<file path="src/rtl/coproc_scoreboard.sv">
// coproc_scoreboard: issue/writeback controller for a multi-cycle coprocessor with a
// RAW/WAW scoreboard, in-order tag FIFO and register-file write-port arbitration.
module coproc_scoreboard #(
  parameter int DEPTH        = 4,
  parameter int REG_W        = 3,
  parameter int STARVE_LIMIT = 4
) (
  input  logic                clk,
  input  logic                rst,
  input  logic                issue_D,
  input  logic [REG_W-1:0]    RdD,
  input  logic [REG_W-1:0]    Rs1D,
  input  logic [REG_W-1:0]    Rs2D,
  input  logic                StallD_in,
  input  logic                FlushD,
  input  logic                RegwriteW,
  input  logic                cp_ready,
  output logic                cp_start,
  output logic [REG_W-1:0]    cp_rd,
  input  logic                cp_done,
  output logic                cp_ack,
  output logic                wb_sel,
  output logic [REG_W-1:0]    wb_rd,
  output logic                sb_stall,
  output logic [2**REG_W-1:0] pending,
  output logic [REG_W:0]      count,
  output logic                err
);
  localparam int NR = 2**REG_W;
  localparam int PW = $clog2(DEPTH);
  localparam int SW = $clog2(STARVE_LIMIT + 1);
  logic [REG_W-1:0] r_fifo [DEPTH];
  logic [PW-1:0]    r_rd_ptr, r_wr_ptr;
  logic [NR-1:0]    r_pending;
  logic [REG_W:0]   r_count;
  logic [SW-1:0]    r_starve;
  logic             r_err;
  logic             w_haz, w_res_stall, w_starve_stall, w_fire, w_nonempty;
  logic [NR-1:0]    w_set, w_clr;
  assign w_nonempty     = r_count != '0;
  // the RdD term is the WAW guard: no two in-flight ops ever share a nonzero rd
  assign w_haz          = (Rs1D != '0 && r_pending[Rs1D]) || (Rs2D != '0 && r_pending[Rs2D]) ||
                          (RdD != '0 && r_pending[RdD]);
  assign w_res_stall    = issue_D && (r_count == (REG_W+1)'(DEPTH) || !cp_ready);
  assign w_starve_stall = r_starve >= SW'(STARVE_LIMIT);
  assign sb_stall       = w_haz || w_res_stall || w_starve_stall;
  assign w_fire         = issue_D && !sb_stall && !StallD_in && !FlushD;
  assign cp_start       = w_fire;
  assign cp_rd          = RdD;
  assign cp_ack         = cp_done && !RegwriteW && w_nonempty;
  assign wb_sel         = cp_ack;
  assign wb_rd          = r_fifo[r_rd_ptr];
  assign pending        = r_pending;
  assign count          = r_count;
  assign err            = r_err;
  assign w_set          = (w_fire && RdD != '0) ? NR'(1) << RdD : '0;
  assign w_clr          = cp_ack ? NR'(1) << wb_rd : '0;
  always_ff @(posedge clk)
    if (w_fire) r_fifo[r_wr_ptr] <= RdD;
  always_ff @(posedge clk or posedge rst)
    if (rst) begin
      r_rd_ptr  <= '0;
      r_wr_ptr  <= '0;
      r_pending <= '0;
      r_count   <= '0;
      r_starve  <= '0;
      r_err     <= 1'b0;
    end else begin
      r_pending <= (r_pending & ~w_clr) | w_set;
      r_wr_ptr  <= w_fire ? r_wr_ptr + 1'b1 : r_wr_ptr;
      r_rd_ptr  <= cp_ack ? r_rd_ptr + 1'b1 : r_rd_ptr;
      r_count   <= (w_fire && !cp_ack) ? r_count + 1'b1 :
                   (cp_ack && !w_fire) ? r_count - 1'b1 : r_count;
      r_starve  <= (cp_ack || !cp_done) ? '0 :
                   (RegwriteW && w_nonempty && !w_starve_stall) ? r_starve + 1'b1 : r_starve;
      if (cp_done && !w_nonempty) r_err <= 1'b1;
    end
endmodule

</file>
<file path="config.mk">
export PLATFORM = asap7
export DESIGN_NAME = coproc_scoreboard
export DESIGN_NICKNAME = d
export VERILOG_FILES = /design/src/rtl/coproc_scoreboard.sv
export SDC_FILE = /design/constraint.sdc
export NUM_CORES = 1
export LEC_CHECK = 0
export ABC_CLOCK_PERIOD_IN_PS = 650
export BUFFER_PORTS_ARGS = -buffer_cell BUFx2_ASAP7_75t_R
export CORE_ASPECT_RATIO = 1.5
export CORE_MARGIN = 2.5
export CORE_UTILIZATION = 51
export CORNER = WC
export CTS_CLUSTER_SIZE = 24
export DETAILED_ROUTE_END_ITERATION = 10
export HOLD_SLACK_MARGIN = 6.0
export PLACE_DENSITY = 0.85
export SLEW_MARGIN = 15
export SYNTH_ARGS = -nofsm -noshare
export SYNTH_HDL_FRONTEND = slang
export SYNTH_SLANG_ARGS = --single-unit
export TNS_END_PERCENT = 5
</file>
<file path="constraint.sdc">
# times in ps, capacitances in fF
create_clock -name clk -period 650 [get_ports clk]
set_clock_uncertainty 5 [all_clocks]
set_input_delay 32.5 -clock clk [delete_from_list [all_inputs] [get_ports clk]]
set_output_delay 32.5 -clock clk [all_outputs]
set_load 5 [all_outputs]
</file>
<file path="asap7_excerpts/config.mk">
# Some lines of asap7/config.mk
# A value set with ?= is a default, which the design's own settings replace.
export DONT_USE_CELLS          = *x1p*_ASAP7* *xp*_ASAP7*
export DONT_USE_CELLS          += SDF* ICG*
export PLACE_DENSITY ?= 0.60
export MIN_ROUTING_LAYER       ?= M2
export MIN_CLK_ROUTING_LAYER   ?= M4
export MAX_ROUTING_LAYER       ?= M7
</file>
<file path="asap7_excerpts/tech.lef">
# Some lines of asap7/lef/asap7_tech_1x_201209.lef
LAYER M1
  TYPE ROUTING ;
  DIRECTION VERTICAL ;
  PITCH 0.036 ;
  WIDTH 0.018 ;
END M1
LAYER M2
  TYPE ROUTING ;
  DIRECTION HORIZONTAL ;
  WIDTH 0.018 ;
  PITCH 0.045 0.036 ;
END M2
LAYER M3
  TYPE ROUTING ;
  DIRECTION VERTICAL ;
  PITCH 0.036 ;
  WIDTH 0.018 ;
END M3
LAYER M4
  TYPE ROUTING ;
  DIRECTION HORIZONTAL ;
  PITCH 0.048 ;
  WIDTH 0.024 ;
END M4
LAYER M5
  TYPE ROUTING ;
  DIRECTION VERTICAL ;
  PITCH 0.048 ;
  WIDTH 0.024 ;
END M5
LAYER M6
  TYPE ROUTING ;
  DIRECTION HORIZONTAL ;
  PITCH 0.064 ;
  WIDTH 0.032 ;
END M6
LAYER M7
  TYPE ROUTING ;
  DIRECTION VERTICAL ;
  PITCH 0.064 ;
  WIDTH 0.032 ;
  TYPE ROUTING ;
  DIRECTION VERTICAL ;
END M7
# Some lines of asap7/lef/asap7sc7p5t_28_R_1x_220121a.lef
SITE asap7sc7p5t
  CLASS CORE ;
  SIZE 0.054 BY 0.270 ;
END asap7sc7p5t
</file>
<file path="asap7_excerpts/setRC.tcl">
# Some lines of asap7/setRC.tcl
# Resistance in kohm and capacitance in fF, per um of wire. Final timing uses extracted values instead.
set_layer_rc -layer M2 -resistance 4.62311E-02 -capacitance 1.84542E-01
set_layer_rc -layer M3 -resistance 3.63251E-02 -capacitance 1.53955E-01
set_layer_rc -layer M4 -resistance 2.03083E-02 -capacitance 1.89434E-01
set_layer_rc -layer M5 -resistance 1.93005E-02 -capacitance 1.71593E-01
set_layer_rc -layer M6 -resistance 1.18619E-02 -capacitance 1.76146E-01
set_layer_rc -layer M7 -resistance 1.25311E-02 -capacitance 1.47030E-01
set_wire_rc -signal -resistance 3.23151E-02 -capacitance 1.73323E-01
set_wire_rc -clock -resistance 5.13971E-02 -capacitance 1.44549E-01
</file>
<file path="asap7_excerpts/cells.lib">
/* Excerpt of the cell library that the flow read, with its values unchanged. It holds, for a
   selection of cell families, the type with the most instances after synthesis (run 1). It also
   covers part of the worst setup path after synthesis (run 1). Some of that path's arcs have their
   delay table, in full. Units and nominal conditions, the same in each file, are given once.
   Everything else is left out. */
/* asap7/lib/NLDM/asap7sc7p5t_AO_RVT_SS_nldm_211120.lib.gz */
library (asap7sc7p5t_AO_RVT_SS_nldm_211120) {
  delay_model : table_lookup;
  capacitive_load_unit (1,ff);
  leakage_power_unit : "1pW";
  time_unit : "1ps";
  voltage_unit : "1V";
  nom_temperature : 100;
  nom_voltage : 0.63;
  operating_conditions (PVT_0P63V_100C) {
    process : 1;
    temperature : 100;
    voltage : 0.63;
  }
  cell (AO21x1_ASAP7_75t_R) {
    area : 0.08748;
    leakage_power () {
      value : 1595.57;
    }
    pin (Y) {
      direction : output;
      function : "(A1 * A2) + (B)";
      max_capacitance : 46.08;
    }
    pin (A1) {
      direction : input;
      capacitance : 0.514506;
      rise_capacitance : 0.514506;
      fall_capacitance : 0.50706;
    }
    pin (A2) {
      direction : input;
      capacitance : 0.528252;
      rise_capacitance : 0.528014;
      fall_capacitance : 0.528252;
    }
    pin (B) {
      direction : input;
      capacitance : 0.529141;
      rise_capacitance : 0.525341;
      fall_capacitance : 0.529141;
    }
  }
}
/* asap7/lib/NLDM/asap7sc7p5t_INVBUF_RVT_SS_nldm_220122.lib.gz */
library (asap7sc7p5t_INVBUF_RVT_SS_nldm_211120) {
  lu_table_template (delay_template_7x7_x1) {
    variable_1 : input_net_transition;
    variable_2 : total_output_net_capacitance;
  }
  cell (BUFx12f_ASAP7_75t_R) {
    area : 0.26244;
    pin (Y) {
      direction : output;
      function : "A";
      max_capacitance : 368.64;
      timing () {
        related_pin : "A";
        timing_sense : positive_unate;
        timing_type : combinational;
        cell_fall (delay_template_7x7_x1) {
          index_1 ("5, 10, 20, 40, 80, 160, 320");
          index_2 ("5.76, 11.52, 23.04, 46.08, 92.16, 184.32, 368.64");
          values ( \
            "23.6918, 27.183, 32.9669, 43.2012, 62.624, 100.929, 177.244", \
            "25.4986, 28.969, 34.8363, 45.0602, 64.4995, 102.77, 179.099", \
            "29.0593, 32.5401, 38.3437, 48.5893, 68.0338, 106.332, 182.655", \
            "35.9052, 39.4659, 45.3064, 55.5714, 74.96, 113.255, 189.539", \
            "45.8674, 49.6192, 55.7432, 66.1975, 85.6424, 123.823, 200.111", \
            "59.0847, 63.2252, 69.7302, 80.5908, 100.303, 138.447, 214.637", \
            "76.0352, 80.6907, 87.8992, 99.342, 119.361, 157.613, 233.772" \
          );
        }
      }
    }
    pin (A) {
      direction : input;
      capacitance : 2.17579;
      rise_capacitance : 2.17579;
      fall_capacitance : 2.17482;
    }
  }
  cell (INVx1_ASAP7_75t_R) {
    area : 0.04374;
    leakage_power () {
      value : 707.158;
    }
    pin (Y) {
      direction : output;
      function : "!A";
      max_capacitance : 46.08;
    }
    pin (A) {
      direction : input;
      capacitance : 0.578766;
      rise_capacitance : 0.578766;
      fall_capacitance : 0.578112;
    }
  }
  cell (INVx5_ASAP7_75t_R) {
    area : 0.10206;
    pin (Y) {
      direction : output;
      function : "!A";
      max_capacitance : 184.32;
      timing () {
        related_pin : "A";
        timing_sense : negative_unate;
        timing_type : combinational;
        cell_fall (delay_template_7x7_x1) {
          index_1 ("5, 10, 20, 40, 80, 160, 320");
          index_2 ("2.88, 5.76, 11.52, 23.04, 46.08, 92.16, 184.32");
          values ( \
            "7.07048, 9.98398, 15.6648, 26.8482, 49.267, 94.0304, 183.654", \
            "8.94471, 11.8751, 17.556, 28.7447, 51.1891, 95.9102, 185.349", \
            "11.9147, 15.474, 21.213, 32.477, 54.7713, 99.4484, 189.048", \
            "15.9376, 21.0654, 28.5784, 40.265, 62.4184, 107.109, 196.526", \
            "21.3861, 28.4184, 39.0966, 54.4237, 77.9651, 122.168, 211.34", \
            "28.6579, 38.5267, 53.4455, 75.5288, 106.85, 153.009, 242.67", \
            "38.0142, 52.1485, 72.7134, 103.949, 147.649, 210.424, 304.726" \
          );
        }
      }
    }
    pin (A) {
      direction : input;
      capacitance : 2.69779;
      rise_capacitance : 2.69779;
      fall_capacitance : 2.69494;
    }
  }
}
/* asap7/lib/NLDM/asap7sc7p5t_SEQ_RVT_SS_nldm_220123.lib */
library (asap7sc7p5t_SEQ_RVT_SS_nldm_220123) {
  cell (DFFASRHQNx1_ASAP7_75t_R) {
    area : 0.37908;
    leakage_power () {
      value : 4004.39;
    }
    pin (QN) {
      direction : output;
      function : "IQN";
      max_capacitance : 46.08;
    }
    pin (CLK) {
      direction : input;
      capacitance : 0.433982;
      rise_capacitance : 0.433982;
      fall_capacitance : 0.433396;
    }
    pin (D) {
      direction : input;
      capacitance : 0.527811;
      rise_capacitance : 0.527811;
      fall_capacitance : 0.521693;
    }
    pin (RESETN) {
      direction : input;
      capacitance : 0.704025;
      rise_capacitance : 0.704025;
      fall_capacitance : 0.701066;
    }
    pin (SETN) {
      direction : input;
      capacitance : 1.02641;
      rise_capacitance : 1.02641;
      fall_capacitance : 1.0259;
    }
    ff (IQN,IQNN) {
      clear : "!SETN";
      clocked_on : "CLK";
      next_state : "!D";
      preset : "!RESETN";
    }
  }
}
/* asap7/lib/NLDM/asap7sc7p5t_SIMPLE_RVT_SS_nldm_211120.lib.gz */
library (asap7sc7p5t_SIMPLE_RVT_SS_nldm_211120) {
  lu_table_template (delay_template_7x7_x1) {
    variable_1 : input_net_transition;
    variable_2 : total_output_net_capacitance;
  }
  cell (AND5x1_ASAP7_75t_R) {
    area : 0.11664;
    pin (Y) {
      direction : output;
      function : "(A * B * C * D * E)";
      max_capacitance : 368.64;
      timing () {
        related_pin : "E";
        timing_sense : positive_unate;
        timing_type : combinational;
        cell_rise (delay_template_7x7_x1) {
          index_1 ("5, 10, 20, 40, 80, 160, 320");
          index_2 ("5.76, 11.52, 23.04, 46.08, 92.16, 184.32, 368.64");
          values ( \
            "91.6368, 129.437, 203.355, 350.643, 645.003, 1233.55, 2410.62", \
            "92.8957, 130.662, 204.585, 351.874, 646.231, 1234.78, 2411.87", \
            "94.8604, 132.645, 206.566, 353.867, 648.223, 1236.77, 2413.87", \
            "98.1136, 135.908, 209.819, 357.122, 651.484, 1240.07, 2417.12", \
            "103.575, 141.381, 215.307, 362.603, 656.965, 1245.71, 2422.61", \
            "111.814, 150.005, 224.008, 371.297, 665.722, 1254.22, 2431.3", \
            "123.798, 162.302, 236.694, 384.2, 678.532, 1267.09, 2444.22" \
          );
        }
      }
    }
    pin (A) {
      direction : input;
      capacitance : 0.481024;
      rise_capacitance : 0.479277;
      fall_capacitance : 0.481024;
    }
    pin (B) {
      direction : input;
      capacitance : 0.433086;
      rise_capacitance : 0.433086;
      fall_capacitance : 0.423627;
    }
    pin (C) {
      direction : input;
      capacitance : 0.431762;
      rise_capacitance : 0.431762;
      fall_capacitance : 0.420615;
    }
    pin (D) {
      direction : input;
      capacitance : 0.431474;
      rise_capacitance : 0.431474;
      fall_capacitance : 0.420947;
    }
    pin (E) {
      direction : input;
      capacitance : 0.469494;
      rise_capacitance : 0.469494;
      fall_capacitance : 0.456673;
    }
  }
  cell (NAND2x1_ASAP7_75t_R) {
    area : 0.08748;
    leakage_power () {
      value : 1019.9;
    }
    pin (Y) {
      direction : output;
      function : "(!A) + (!B)";
      max_capacitance : 46.08;
    }
    pin (A) {
      direction : input;
      capacitance : 0.924899;
      rise_capacitance : 0.924899;
      fall_capacitance : 0.89242;
    }
    pin (B) {
      direction : input;
      capacitance : 0.924444;
      rise_capacitance : 0.924352;
      fall_capacitance : 0.924444;
    }
  }
  cell (NOR2x1_ASAP7_75t_R) {
    area : 0.08748;
    leakage_power () {
      value : 1352.53;
    }
    pin (Y) {
      direction : output;
      function : "(!A * !B)";
      max_capacitance : 46.08;
    }
    pin (A) {
      direction : input;
      capacitance : 0.940205;
      rise_capacitance : 0.913092;
      fall_capacitance : 0.940205;
    }
    pin (B) {
      direction : input;
      capacitance : 0.955654;
      rise_capacitance : 0.955654;
      fall_capacitance : 0.953931;
    }
  }
}
</file>
# [Cells and area after synthesis (run 1), for the excerpt's cell types]
[synth_cells_by_type] lib_cell="INVx1" count=36 total_area_um2=1.575
[synth_cells_by_type] lib_cell="AO21x1" count=30 total_area_um2=2.624
[synth_cells_by_type] lib_cell="DFFASRHQNx1" count=20 total_area_um2=7.582
[synth_cells_by_type] lib_cell="NOR2x1" count=18 total_area_um2=1.575
[synth_cells_by_type] lib_cell="NAND2x1" count=14 total_area_um2=1.225
[synth_cells_by_type] lib_cell="AND5x1" count=3 total_area_um2=0.350
[synth_cells_by_type] lib_cell="BUFx12f" count=1 total_area_um2=0.262
[synth_cells_by_type] lib_cell="INVx5" count=1 total_area_um2=0.102
[synth_cells_by_type] lib_cell="types not in the excerpt (26)" count=115 total_area_um2=14.930
[synth_cells_by_type] lib_cell="total" count=238 total_area_um2=30.224

# [Worst setup path after synthesis (run 1), arc by arc]
# Ideal clock, no wire load.
[synth_path_start] kind="flip-flop to flip-flop" launch_clock_arrival_ps=0.0
[synth_path_arcs] lib_cell="DFFASRHQNx1" arc="CLK -> QN" edges="rise -> fall" input_transition_ps=0.0 fanout=6 output_load_fF=3.74 arc_delay_ps=108.2 t_out_ps=108.2
[synth_path_arcs] lib_cell="INVx1" arc="A -> Y" edges="fall -> rise" input_transition_ps=68.1 fanout=3 output_load_fF=5.99 arc_delay_ps=67.5 t_out_ps=175.7
[synth_path_arcs] lib_cell="AND3x1" arc="A -> Y" edges="rise -> rise" input_transition_ps=96.1 fanout=1 output_load_fF=0.90 arc_delay_ps=55.4 t_out_ps=231.1
[synth_path_arcs] lib_cell="AOI211x1" arc="C -> Y" edges="rise -> fall" input_transition_ps=24.9 fanout=7 output_load_fF=5.95 arc_delay_ps=43.7 t_out_ps=274.8
[synth_path_arcs] lib_cell="NAND3x2" arc="C -> Y" edges="fall -> rise" input_transition_ps=125.8 fanout=8 output_load_fF=6.55 arc_delay_ps=79.6 t_out_ps=354.3
[synth_path_arcs] lib_cell="INVx5" arc="A -> Y" edges="rise -> fall" input_transition_ps=90.4 fanout=5 output_load_fF=4.59 arc_delay_ps=26.7 t_out_ps=381.1
[synth_path_arcs] lib_cell="BUFx12f" arc="A -> Y" edges="fall -> fall" input_transition_ps=29.2 fanout=10 output_load_fF=10.11 arc_delay_ps=34.9 t_out_ps=415.9
[synth_path_arcs] lib_cell="AND2x2" arc="A -> Y" edges="fall -> fall" input_transition_ps=17.0 fanout=1 output_load_fF=1.40 arc_delay_ps=33.7 t_out_ps=449.6
[synth_path_arcs] lib_cell="FAx1" arc="CI -> CON" edges="fall -> rise" input_transition_ps=15.3 fanout=3 output_load_fF=1.55 arc_delay_ps=41.7 t_out_ps=491.3
[synth_path_arcs] lib_cell="AND2x2" arc="B -> Y" edges="rise -> rise" input_transition_ps=83.8 fanout=1 output_load_fF=0.47 arc_delay_ps=45.0 t_out_ps=536.3
[synth_path_arcs] lib_cell="AND5x1" arc="E -> Y" edges="rise -> rise" input_transition_ps=14.5 fanout=1 output_load_fF=0.53 arc_delay_ps=59.5 t_out_ps=595.8
[synth_path_arcs] lib_cell="AO21x1" arc="B -> Y" edges="rise -> rise" input_transition_ps=26.0 fanout=1 output_load_fF=0.86 arc_delay_ps=27.7 t_out_ps=623.4
[synth_path_arcs] lib_cell="XNOR2x2" arc="B -> Y" edges="rise -> rise" input_transition_ps=21.1 fanout=1 output_load_fF=0.53 arc_delay_ps=33.6 t_out_ps=657.1
[synth_capture] t_arrival_ps=657.1 required_ps=610.7 path_slack_ps=-46.4

==> results of run 1 <==
==> flip-flops by register name, indices dropped and copies added, names as in the netlist <==
signal	flops
err	1
r_rd_ptr	2
r_starve	3
count	4
pending	8
r_fifo	12
r_wr_ptr	2
==> power breakdown <==
group,internal [mW],leakage [nW],total [mW],switching [mW]
registers,0.0723,80.9,0.0936,0.0212
logic,0.0603,274,0.132,0.0717
clock network,0.0237,19.9,0.0403,0.0165
total,0.156,374,0.266,0.109
==> final cells by class <==
cell class | count | area (µm²) | area share
Inverter | 41 | 1.92 | 0.0531
Tie cell | 20 | 0.875 | 0.0241
Tap cell | 68 | 1.98 | 0.0547
Clock buffer | 7 | 1.01 | 0.0278
Clock inverter | 1 | 0.0729 | 0.00201
Sequential cell | 32 | 11.1 | 0.306
Multi-Input combinational cell | 148 | 15.6 | 0.430
Timing Repair Buffer | 51 | 3.72 | 0.103
==> worst max-delay path, delay by kind of cell, from the launching register on <==
| family | cells | cell delay (ps) |
|---|---|---|
| buffers and inverters | 1 | 30 |
| AOI/OAI and AO/OA | 4 | 143 |
| and+or+nand+nor | 5 | 233 |
| adders and majority gates | 1 | 44 |
| xor gates and xnor gates | 1 | 33 |
| DFF | 1 | 111 |
==> final timing paths <==
kind	from	end	slack (ps)
worst max register to register	pending[7]	count[3]	20
min in group asynchronous	rst	count[0]	20
max in group asynchronous	rst	pending[3]	575
worst min register to register	r_fifo[1][1]	r_fifo[1][1]	76
worst min-delay path	cp_done	r_starve[0]	10
worst max-delay path	pending[7]	count[3]	20
==> kinds of logic (layout without fill, tap and decap cells) <==
group,Yosys count,after routing,synth area share
AO/OA/AOI/OAI,63,63,0.217
buffers and inverters,57,100,0.119
flip-flops,32,32,0.367
other,1,20,0.00145
XOR/XNOR,7,7,0.0371
adder cells (fa/ha/maj),1,1,0.00675
AND/OR/NAND/NOR,77,77,0.252
==> Yosys cell counts (all sizes together) <==
master / count / area [µm²]
AO21: 36 / 3.24
AND2: 14 / 1.28
NAND2: 14 / 1.22
AOI22: 1 / 0.146
DFFASRHQN: 20 / 7.58
AOI21: 2 / 0.233
NAND3: 1 / 0.292
NOR2: 18 / 1.57
OR2: 2 / 0.175
BUF: 16 / 1.68
TIEHI: 1 / 0.0437
INV: 41 / 1.91
AOI211: 4 / 0.700
AND3: 9 / 0.787
OA211: 5 / 0.583
AND4: 7 / 0.744
OA222: 1 / 0.175
FA: 1 / 0.204
OR3: 7 / 0.612
AO32: 4 / 0.467
OA21: 10 / 1.02
AND5: 5 / 0.933
XNOR2: 7 / 1.12
DFFHQN: 12 / 3.50
==> stage by stage <==
stage	power, mW	instances	worst slack, ps	hold WS (ps)
finish	0.266	368	20.4	9.77
global route	0.277	368	1.20	6.23
CTS	0.268	368	22.6	8.91
detailed placement	0.228	354	39.5	76.0
global placement	0.226	354	45.9	75.1
floorplan	0.207	257	-34.1	33.3
==> metal layers <==
metal,vias up,GRT usage,wire length (µm)
M7,-,0,0
M6,0,0,0
M5,0,0.0249,36
M4,34,0.0108,54
M3,152,0.113,353
M2,1197,0.0881,207
M1,884,-,-
==> summary.txt, run 1 <==
worst IR drop on VDD - 0.00162 V
post-synthesis cell type count - 34
final instance area - 36.2 µm²
CTS buffer count - 5
critical path cell sequence - AND2x2, AO21x1, AOI22x1, AOI211x1, NAND3x2, INVx5, AND2x4, FAx1, AND2x2, AND5x1, AO21x1, XNOR2x2
Synthesis Warnings - 1
first-pass GRT wire length - 1030 µm
DR pass1 iterations - 3
CTS root buffer - BUFx2
hold_buf cts - 6
die width - 11.3 µm
endpoints failing setup - 0
Antenna Nets Post-Route - 0
most frequent cells in the layout - BUFx2 (56), INVx1 (35), AO21x1 (30)
Die Height - 14.4 µm
nets - 317
Cell Area, Synth - 30.2 µm²
Slowest cell on crit path - DFFASRHQNx1
num rows - 34
gr ovfl total - 0
crit path time final - 630 ps
Num Clock Sinks - 32
hold path cells - 3
pwr dens - 7350 nW/µm²
Clock Pin Slew Worst Setup and Hold Paths - 52 ps
Syn Inst Count - 238
crit end category - flop
max frequency - 1590 MHz
overall global routing resource usage - 0.0494
Max FO, Critical Path - 14
commonest non-fill, non-tap cell in the layout - BUFx2
post-route DRC violation count - 0
Detailed Route WL - 652 µm
Setup CP Type - reg2reg
Routability Congestion - 0.568
final core occ - 0.636
CTS tree - built
sequential-to-total area share from yosys stat - 0.367
Final Cycle Share - 0.969
Post-CTS Setup Repair Bufs - 0
Via density - 6.16
Synth Register Bits - 32
Worst Tran Pin Value - 193 ps
Fin Setup TNS - 0 ps
share of cells above drive strength 1 - 0.383
CTS resizes - 0
average size of a mapped cell - 0.127 µm²
IO Count - 40
outcome - completed
largest net degree at the start of global routing - 21
Slew Limit Fails - 0
Vias - 2267
vias in the first global route - 2115
Placed Area - 34.7 µm²
Reg2Reg Depth - 12
Initial Util - 0.530
htree depth - 2
area grow syn2layout - 19.9%
DR WL/cell - 1.77 µm
initial drt markers - 24
MaxCap Viol Count - 0
fill count - 309
Critical Path AT - 676 ps
data required time of the critical path - 696 ps
final antenna diode count - 0
Die Footprint - 163 µm²
crit path launch type - flop
Core Region - 57.0 µm²
Hold Vio Cnt, Final - 0
Port Buffers - 39
HPWL Detailed - 517 µm
CP peak stage delay - 111 ps
Max-slew headroom - 0.396
Clock Tree Buf Depth - 2
later-pin clock latency in the skew report - 79 ps
static leakage - 374 nW
RSZ-0062 raised after global routing - false
Hold WC Path Type - in2reg
Power figures use the tool's default switching activity.
==> inputs of run 2 (changes only) <==
HOLD_SLACK_MARGIN = 5.0   (was 6.0)
PLACE_DENSITY = 0.87   (was 0.85)
==> summary.txt, run 2 (synthesized netlist as in run 1, its figures left out) <==
overall global routing resource usage - 0.0490 (-0.000355)
DRT M2 WL - 210 µm (+1.4%)
CTS root buffer - BUFx2
IO Count - 40 (unchanged)
Core Region - 57.0 µm² (unchanged)
Detailed Route WL - 649 µm (-0.46%)
most frequent cells in the layout - BUFx2 (57), INVx1 (35), AO21x1 (30)
Initial Util - 0.530 (unchanged)
largest net degree at the start of global routing - 21 (unchanged)
M4 WL - 52 µm (-3.7%)
commonest non-fill, non-tap cell in the layout - BUFx2
CTS tree - built
Hold WC Path Type - in2reg
share of cells above drive strength 1 - 0.385 (+0.00205)
max frequency - 1590 MHz (about the same)
Clock Tree Buf Depth - 2 (unchanged)
RSZ-0062 raised after global routing - false
Antenna Nets Post-Route - 0 (unchanged)
static leakage - 382 nW (+2.0%)
final antenna diode count - 0 (unchanged)
Clock Pin Slew Worst Setup and Hold Paths - 52 ps (about the same)
Slew Limit Fails - 0 (unchanged)
Worst Tran Pin Value - 190 ps (-3.56 ps)
Routability Congestion - 0.542 (-4.5%)
Setup WS post-layout - 19.9 ps (-0.491 ps)
M3 wire length - 355 µm (+0.57%)
DR WL/cell - 1.76 µm (-0.73%)
Vias - 2294 (+1.2%)
Die Footprint - 163 µm² (unchanged)
Biggest register - r_fifo
worst slack at placement - 35.2 ps (-4.23 ps)
outcome - completed
nets - 318 (+0.32%)
later-pin clock latency in the skew report - 78 ps (about the same)
crit path launch type - flop
HPWL Detailed - 514 µm (-0.60%)
Port Buffers - 39 (unchanged)
crit path time final - 630 ps (+0.491 ps)
gr ovfl total - 0 (unchanged)
max reg flops - 12 (unchanged)
Final Cycle Share - 0.969 (about the same)
endpoints failing setup - 0 (unchanged)
Hold Vio Cnt, Final - 0 (unchanged)
Setup CP Type - reg2reg
Die Height - 14.4 µm (unchanged)
Via density - 6.22 (+0.92%)
fill count - 326 (+5.5%)
post-route DRC violation count - 0 (unchanged)
num rows - 34 (unchanged)
crit end category - flop
final core occ - 0.641 (+0.00588)
Num Clock Sinks - 32 (unchanged)
initial drt markers - 7 (-71%)
data required time of the critical path - 695 ps (about the same)
Max-slew headroom - 0.407 (+0.0111)
area of the multi-input gates - 15.6 µm² (unchanged)
first-pass GRT wire length - 1030 µm (+0.58%)
CTS buffer count - 5 (unchanged)
CTS resizes - 0 (unchanged)
pwr dens - 7530 nW/µm² (+2.5%)
register area - 11.1 µm² (unchanged)
DR pass1 iterations - 2 (-1)
vias in the first global route - 2132 (+0.80%)
area grow syn2layout - 21.0%
MaxCap Viol Count - 0 (unchanged)
htree depth - 2 (unchanged)
Critical Path AT - 675 ps (about the same)
worst hold margin - 10.3 ps (+0.545 ps)
Max FO, Critical Path - 14 (unchanged)
worst IR drop on VDD - 0.00187 V (+15%)
die width - 11.3 µm (unchanged)
## run 2: worst max-delay path, stage by stage, from the launching register on
cell and delay (ps):
DFFASRHQNx1 113, AND2x2 44, AO21x1 37, AOI22x1 24
AOI211x1 50, NAND3x2 48, INVx5 30, AND2x4 38
FAx1 45, AND2x2 43, AND5x1 61, AO21x1 29
XNOR2x2 33
## run 2: worst paths after layout
path                                    from           end  slack, ps  cells after the start
min in group asynchronous                rst      count[1]         20                      4
worst max-delay path              pending[7]      count[3]         20                     12
worst max register to register    pending[7]      count[3]         20                     12
worst min register to register  r_fifo[1][1]  r_fifo[1][1]         76                      1
worst min-delay path                 cp_done   r_starve[0]         10                      3
max in group asynchronous                rst    pending[7]        573                      4
## run 2: routing by layer
layer	vias to the layer above	part of all wire	global-route usage
M1	886	-	-
M2	1241	0.32	0.0897
M3	141	0.55	0.113
M4	26	0.080	0.0115
M5	0	0.046	0.0205
M6	0	0	0
M7	-	0	0
## run 2: layout make-up
type,count,share of cell area
inverter,41,0.0526
timing repair buffer,52,0.104
tap,68,0.0542
sequential,32,0.303
clock buffer,7,0.0339
clock inverter,1,0.00279
tie,20,0.0239
multi-input combinational,148,0.426
## run 2: repair_timing
action	4_1_cts	5_1_grt
hold buffers	6	0
hold endpoints to repair	31	0
setup buffers	0	0
## run 2: per-stage QoR
stage | instances | area, µm² | TNS, ps | power (mW)
final | 369 | 36.6 | 0 | 0.275
after global placement | 355 | 34.8 | 0 | 0.227
after CTS | 369 | 36.6 | 0 | 0.277
after floorplan | 257 | 31.1 | -45.2 | 0.207
after detailed placement | 355 | 34.8 | 0 | 0.228
after global routing | 369 | 36.6 | 0 | 0.286
## run 2: report_power, final
group          internal [mW]  switching [mW]  leakage [nW]
sequential            0.0723          0.0200          80.9
combinational         0.0609          0.0731           275
clock                 0.0311          0.0174          26.3
==> inputs of run 3 (changes only) <==
ABC_CLOCK_PERIOD_IN_PS = 625   (was 650)
CORE_UTILIZATION = 55   (was 51)
PLACE_DENSITY = 0.88   (was 0.87)
clock period = 625 ps   (was 650 ps; I/O delays follow)
==> summary.txt, run 3 (synthesized netlist as in run 1, its figures left out) <==
die width - 11.1 µm (-2.1%)
Vias - 2275 (-0.83%)
post-route DRC violation count - 0 (unchanged)
nets - 320 (+0.63%)
vias in the first global route - 2148 (+0.75%)
Die Height - 14.1 µm (-2.4%)
static leakage - 368 nW (-3.7%)
endpoints failing setup - 0 (unchanged)
Final Cycle Share - 0.966 (-0.00310)
htree depth - 2 (unchanged)
crit path launch - pending[7]
overall global routing resource usage - 0.0503 (+0.00129)
num rows - 32 (-5.9%)
Critical Path AT - 650 ps (-25 ps)
DR WL/cell - 1.75 µm (-0.69%)
outcome - completed
Die Footprint - 156 µm² (-4.4%)
max reg flops - 12 (unchanged)
Clock Pin Slew Worst Setup and Hold Paths - 49 ps (-3 ps)
Routability Congestion - 0.515 (-5.1%)
Port Buffers - 39 (unchanged)
fill count - 289 (-11%)
data required time of the critical path - 671 ps (-24 ps)
final antenna diode count - 0 (unchanged)
most frequent cells in the layout - BUFx2 (59), INVx1 (35), AO21x1 (30)
CP peak stage delay - 111 ps (-2 ps)
worst IR drop on VDD - 0.00170 V (-9.2%)
Initial Util - 0.584 (+0.0534)
critical path cell sequence - AND2x2, AO21x1, AOI22x1, AOI211x1, NAND3x2, INVx5, AND2x4, FAx1, AND2x2, AND5x1, AO21x1, XNOR2x2
largest net degree at the start of global routing - 21 (unchanged)
RSZ-0062 raised after global routing - false
Max-slew headroom - 0.406 (-0.00132)
max frequency - 1660 MHz (+4.3%)
HPWL Detailed - 512 µm (-0.39%)
CTS tree - built
Hold WC Path Type - in2reg
first-pass GRT wire length - 1010 µm (-2.1%)
Reg2Reg Depth - 12 (unchanged)
Worst Tran Pin Value - 190 ps (+0.423 ps)
Slew Limit Fails - 0 (unchanged)
pwr dens - 7350 nW/µm² (-2.3%)
Antenna Nets Post-Route - 0 (unchanged)
Placed Area - 34.8 µm² (about the same)
crit path time final - 604 ps (-26.2 ps)
DR pass1 iterations - 2 (unchanged)
crit end category - flop
MaxCap Viol Count - 0 (unchanged)
final total power - 0.264 mW (-4.1%)
Hold Vio Cnt, Final - 0 (unchanged)
register area - 11.1 µm² (unchanged)
share of cells above drive strength 1 - 0.389 (+0.00406)
area of the multi-input gates - 15.6 µm² (unchanged)
initial drt markers - 52 (+45)
Worst setup endpoint - count[3]
CTS buffer count - 5 (unchanged)
crit path launch type - flop
r2r endpoint - count[3]
area grow syn2layout - 18.7%
final core occ - 0.693 (+0.0514)
final instance area - 35.9 µm² (-1.9%)
Via density - 6.20 (-0.29%)
Biggest register - r_fifo
Clock Tree Buf Depth - 2 (unchanged)
Num Clock Sinks - 32 (unchanged)
start of the worst register-to-register path - pending[7]
worst slack at placement - 28.1 ps (-7.14 ps)
gr ovfl total - 0 (unchanged)
IO Count - 40 (unchanged)
Max FO, Critical Path - 3 (-11)
non-filler cells, final - 367 (-0.54%)
commonest non-fill, non-tap cell in the layout - BUFx2
dpl cells - 353 (-0.56%)
Fin Setup TNS - 0 ps (unchanged)
later-pin clock latency in the skew report - 77 ps (about the same)
Detailed Route WL - 641 µm (-1.2%)
Core Region - 51.8 µm² (-9.2%)
Setup WS post-layout - 21.1 ps (+1.17 ps)
r2r setup slk - 21 ps (about the same)
Slowest cell on crit path - DFFASRHQNx1
worst hold margin - 8.42 ps (-1.89 ps)
CTS root buffer - BUFx2
Setup CP Type - reg2reg
==> run 3: final cells by class <==
| cell class | count | share of cell area |
|---|---|---|
| tie | 20 | 0.0244 |
| clock inverter | 2 | 0.00406 |
| multi-input combinational | 148 | 0.434 |
| timing repair buffer | 54 | 0.110 |
| clock buffer | 6 | 0.0134 |
| tap | 64 | 0.0520 |
| sequential | 32 | 0.309 |
| inverter | 41 | 0.0536 |
==> run 3: worst min path at each step <==
stage	start	to	slack, ps	depth (start not counted)
4_1_cts	RdD[0]	r_fifo[2][0]	6	2
3_3_place_gp	cp_done	r_starve[1]	74	2
3_5_place_dp	cp_done	r_starve[1]	76	2
6_report	RdD[0]	r_fifo[2][0]	8	2
2_1_floorplan	cp_done	r_starve[2]	32	2
5_1_grt	RdD[0]	r_fifo[2][0]	5	2
==> run 3: power breakdown <==
group | internal (mW) | total [mW] | switching [mW]
Combinational | 0.0644 | 0.142 | 0.0773
Clock | 0.00974 | 0.0263 | 0.0166
Sequential | 0.0752 | 0.0955 | 0.0202
==> run 3: what timing repair did <==
action | in CTS | in global routing
hold endpoints to repair | 29 | 0
setup endpoints to repair | 0 | 1
setup buffers | 0 | 1
hold buffers | 5 | 0
gates resized for setup | 0 | 0
==> run 3: worst max-delay path, delay by kind of cell, from the launching register on <==
family                     cells  cell delay, ps
xor gates and xnor gates       1              33
AOI/OAI and AO/OA              4             140
buffers and inverters          1              16
and+or+nand+nor                5             226
adders and majority gates      1              43
DFF                            1             111
==> run 3: routing by layer <==
layer / up-vias / track usage / wire [µm]
M4: 29 / 0.0195 / 63
M6: 0 / 0 / 0
M7: - / 0 / 0
M3: 140 / 0.113 / 340
M5: 0 / 0.0202 / 33
M1: 890 / - / -
M2: 1216 / 0.0899 / 203
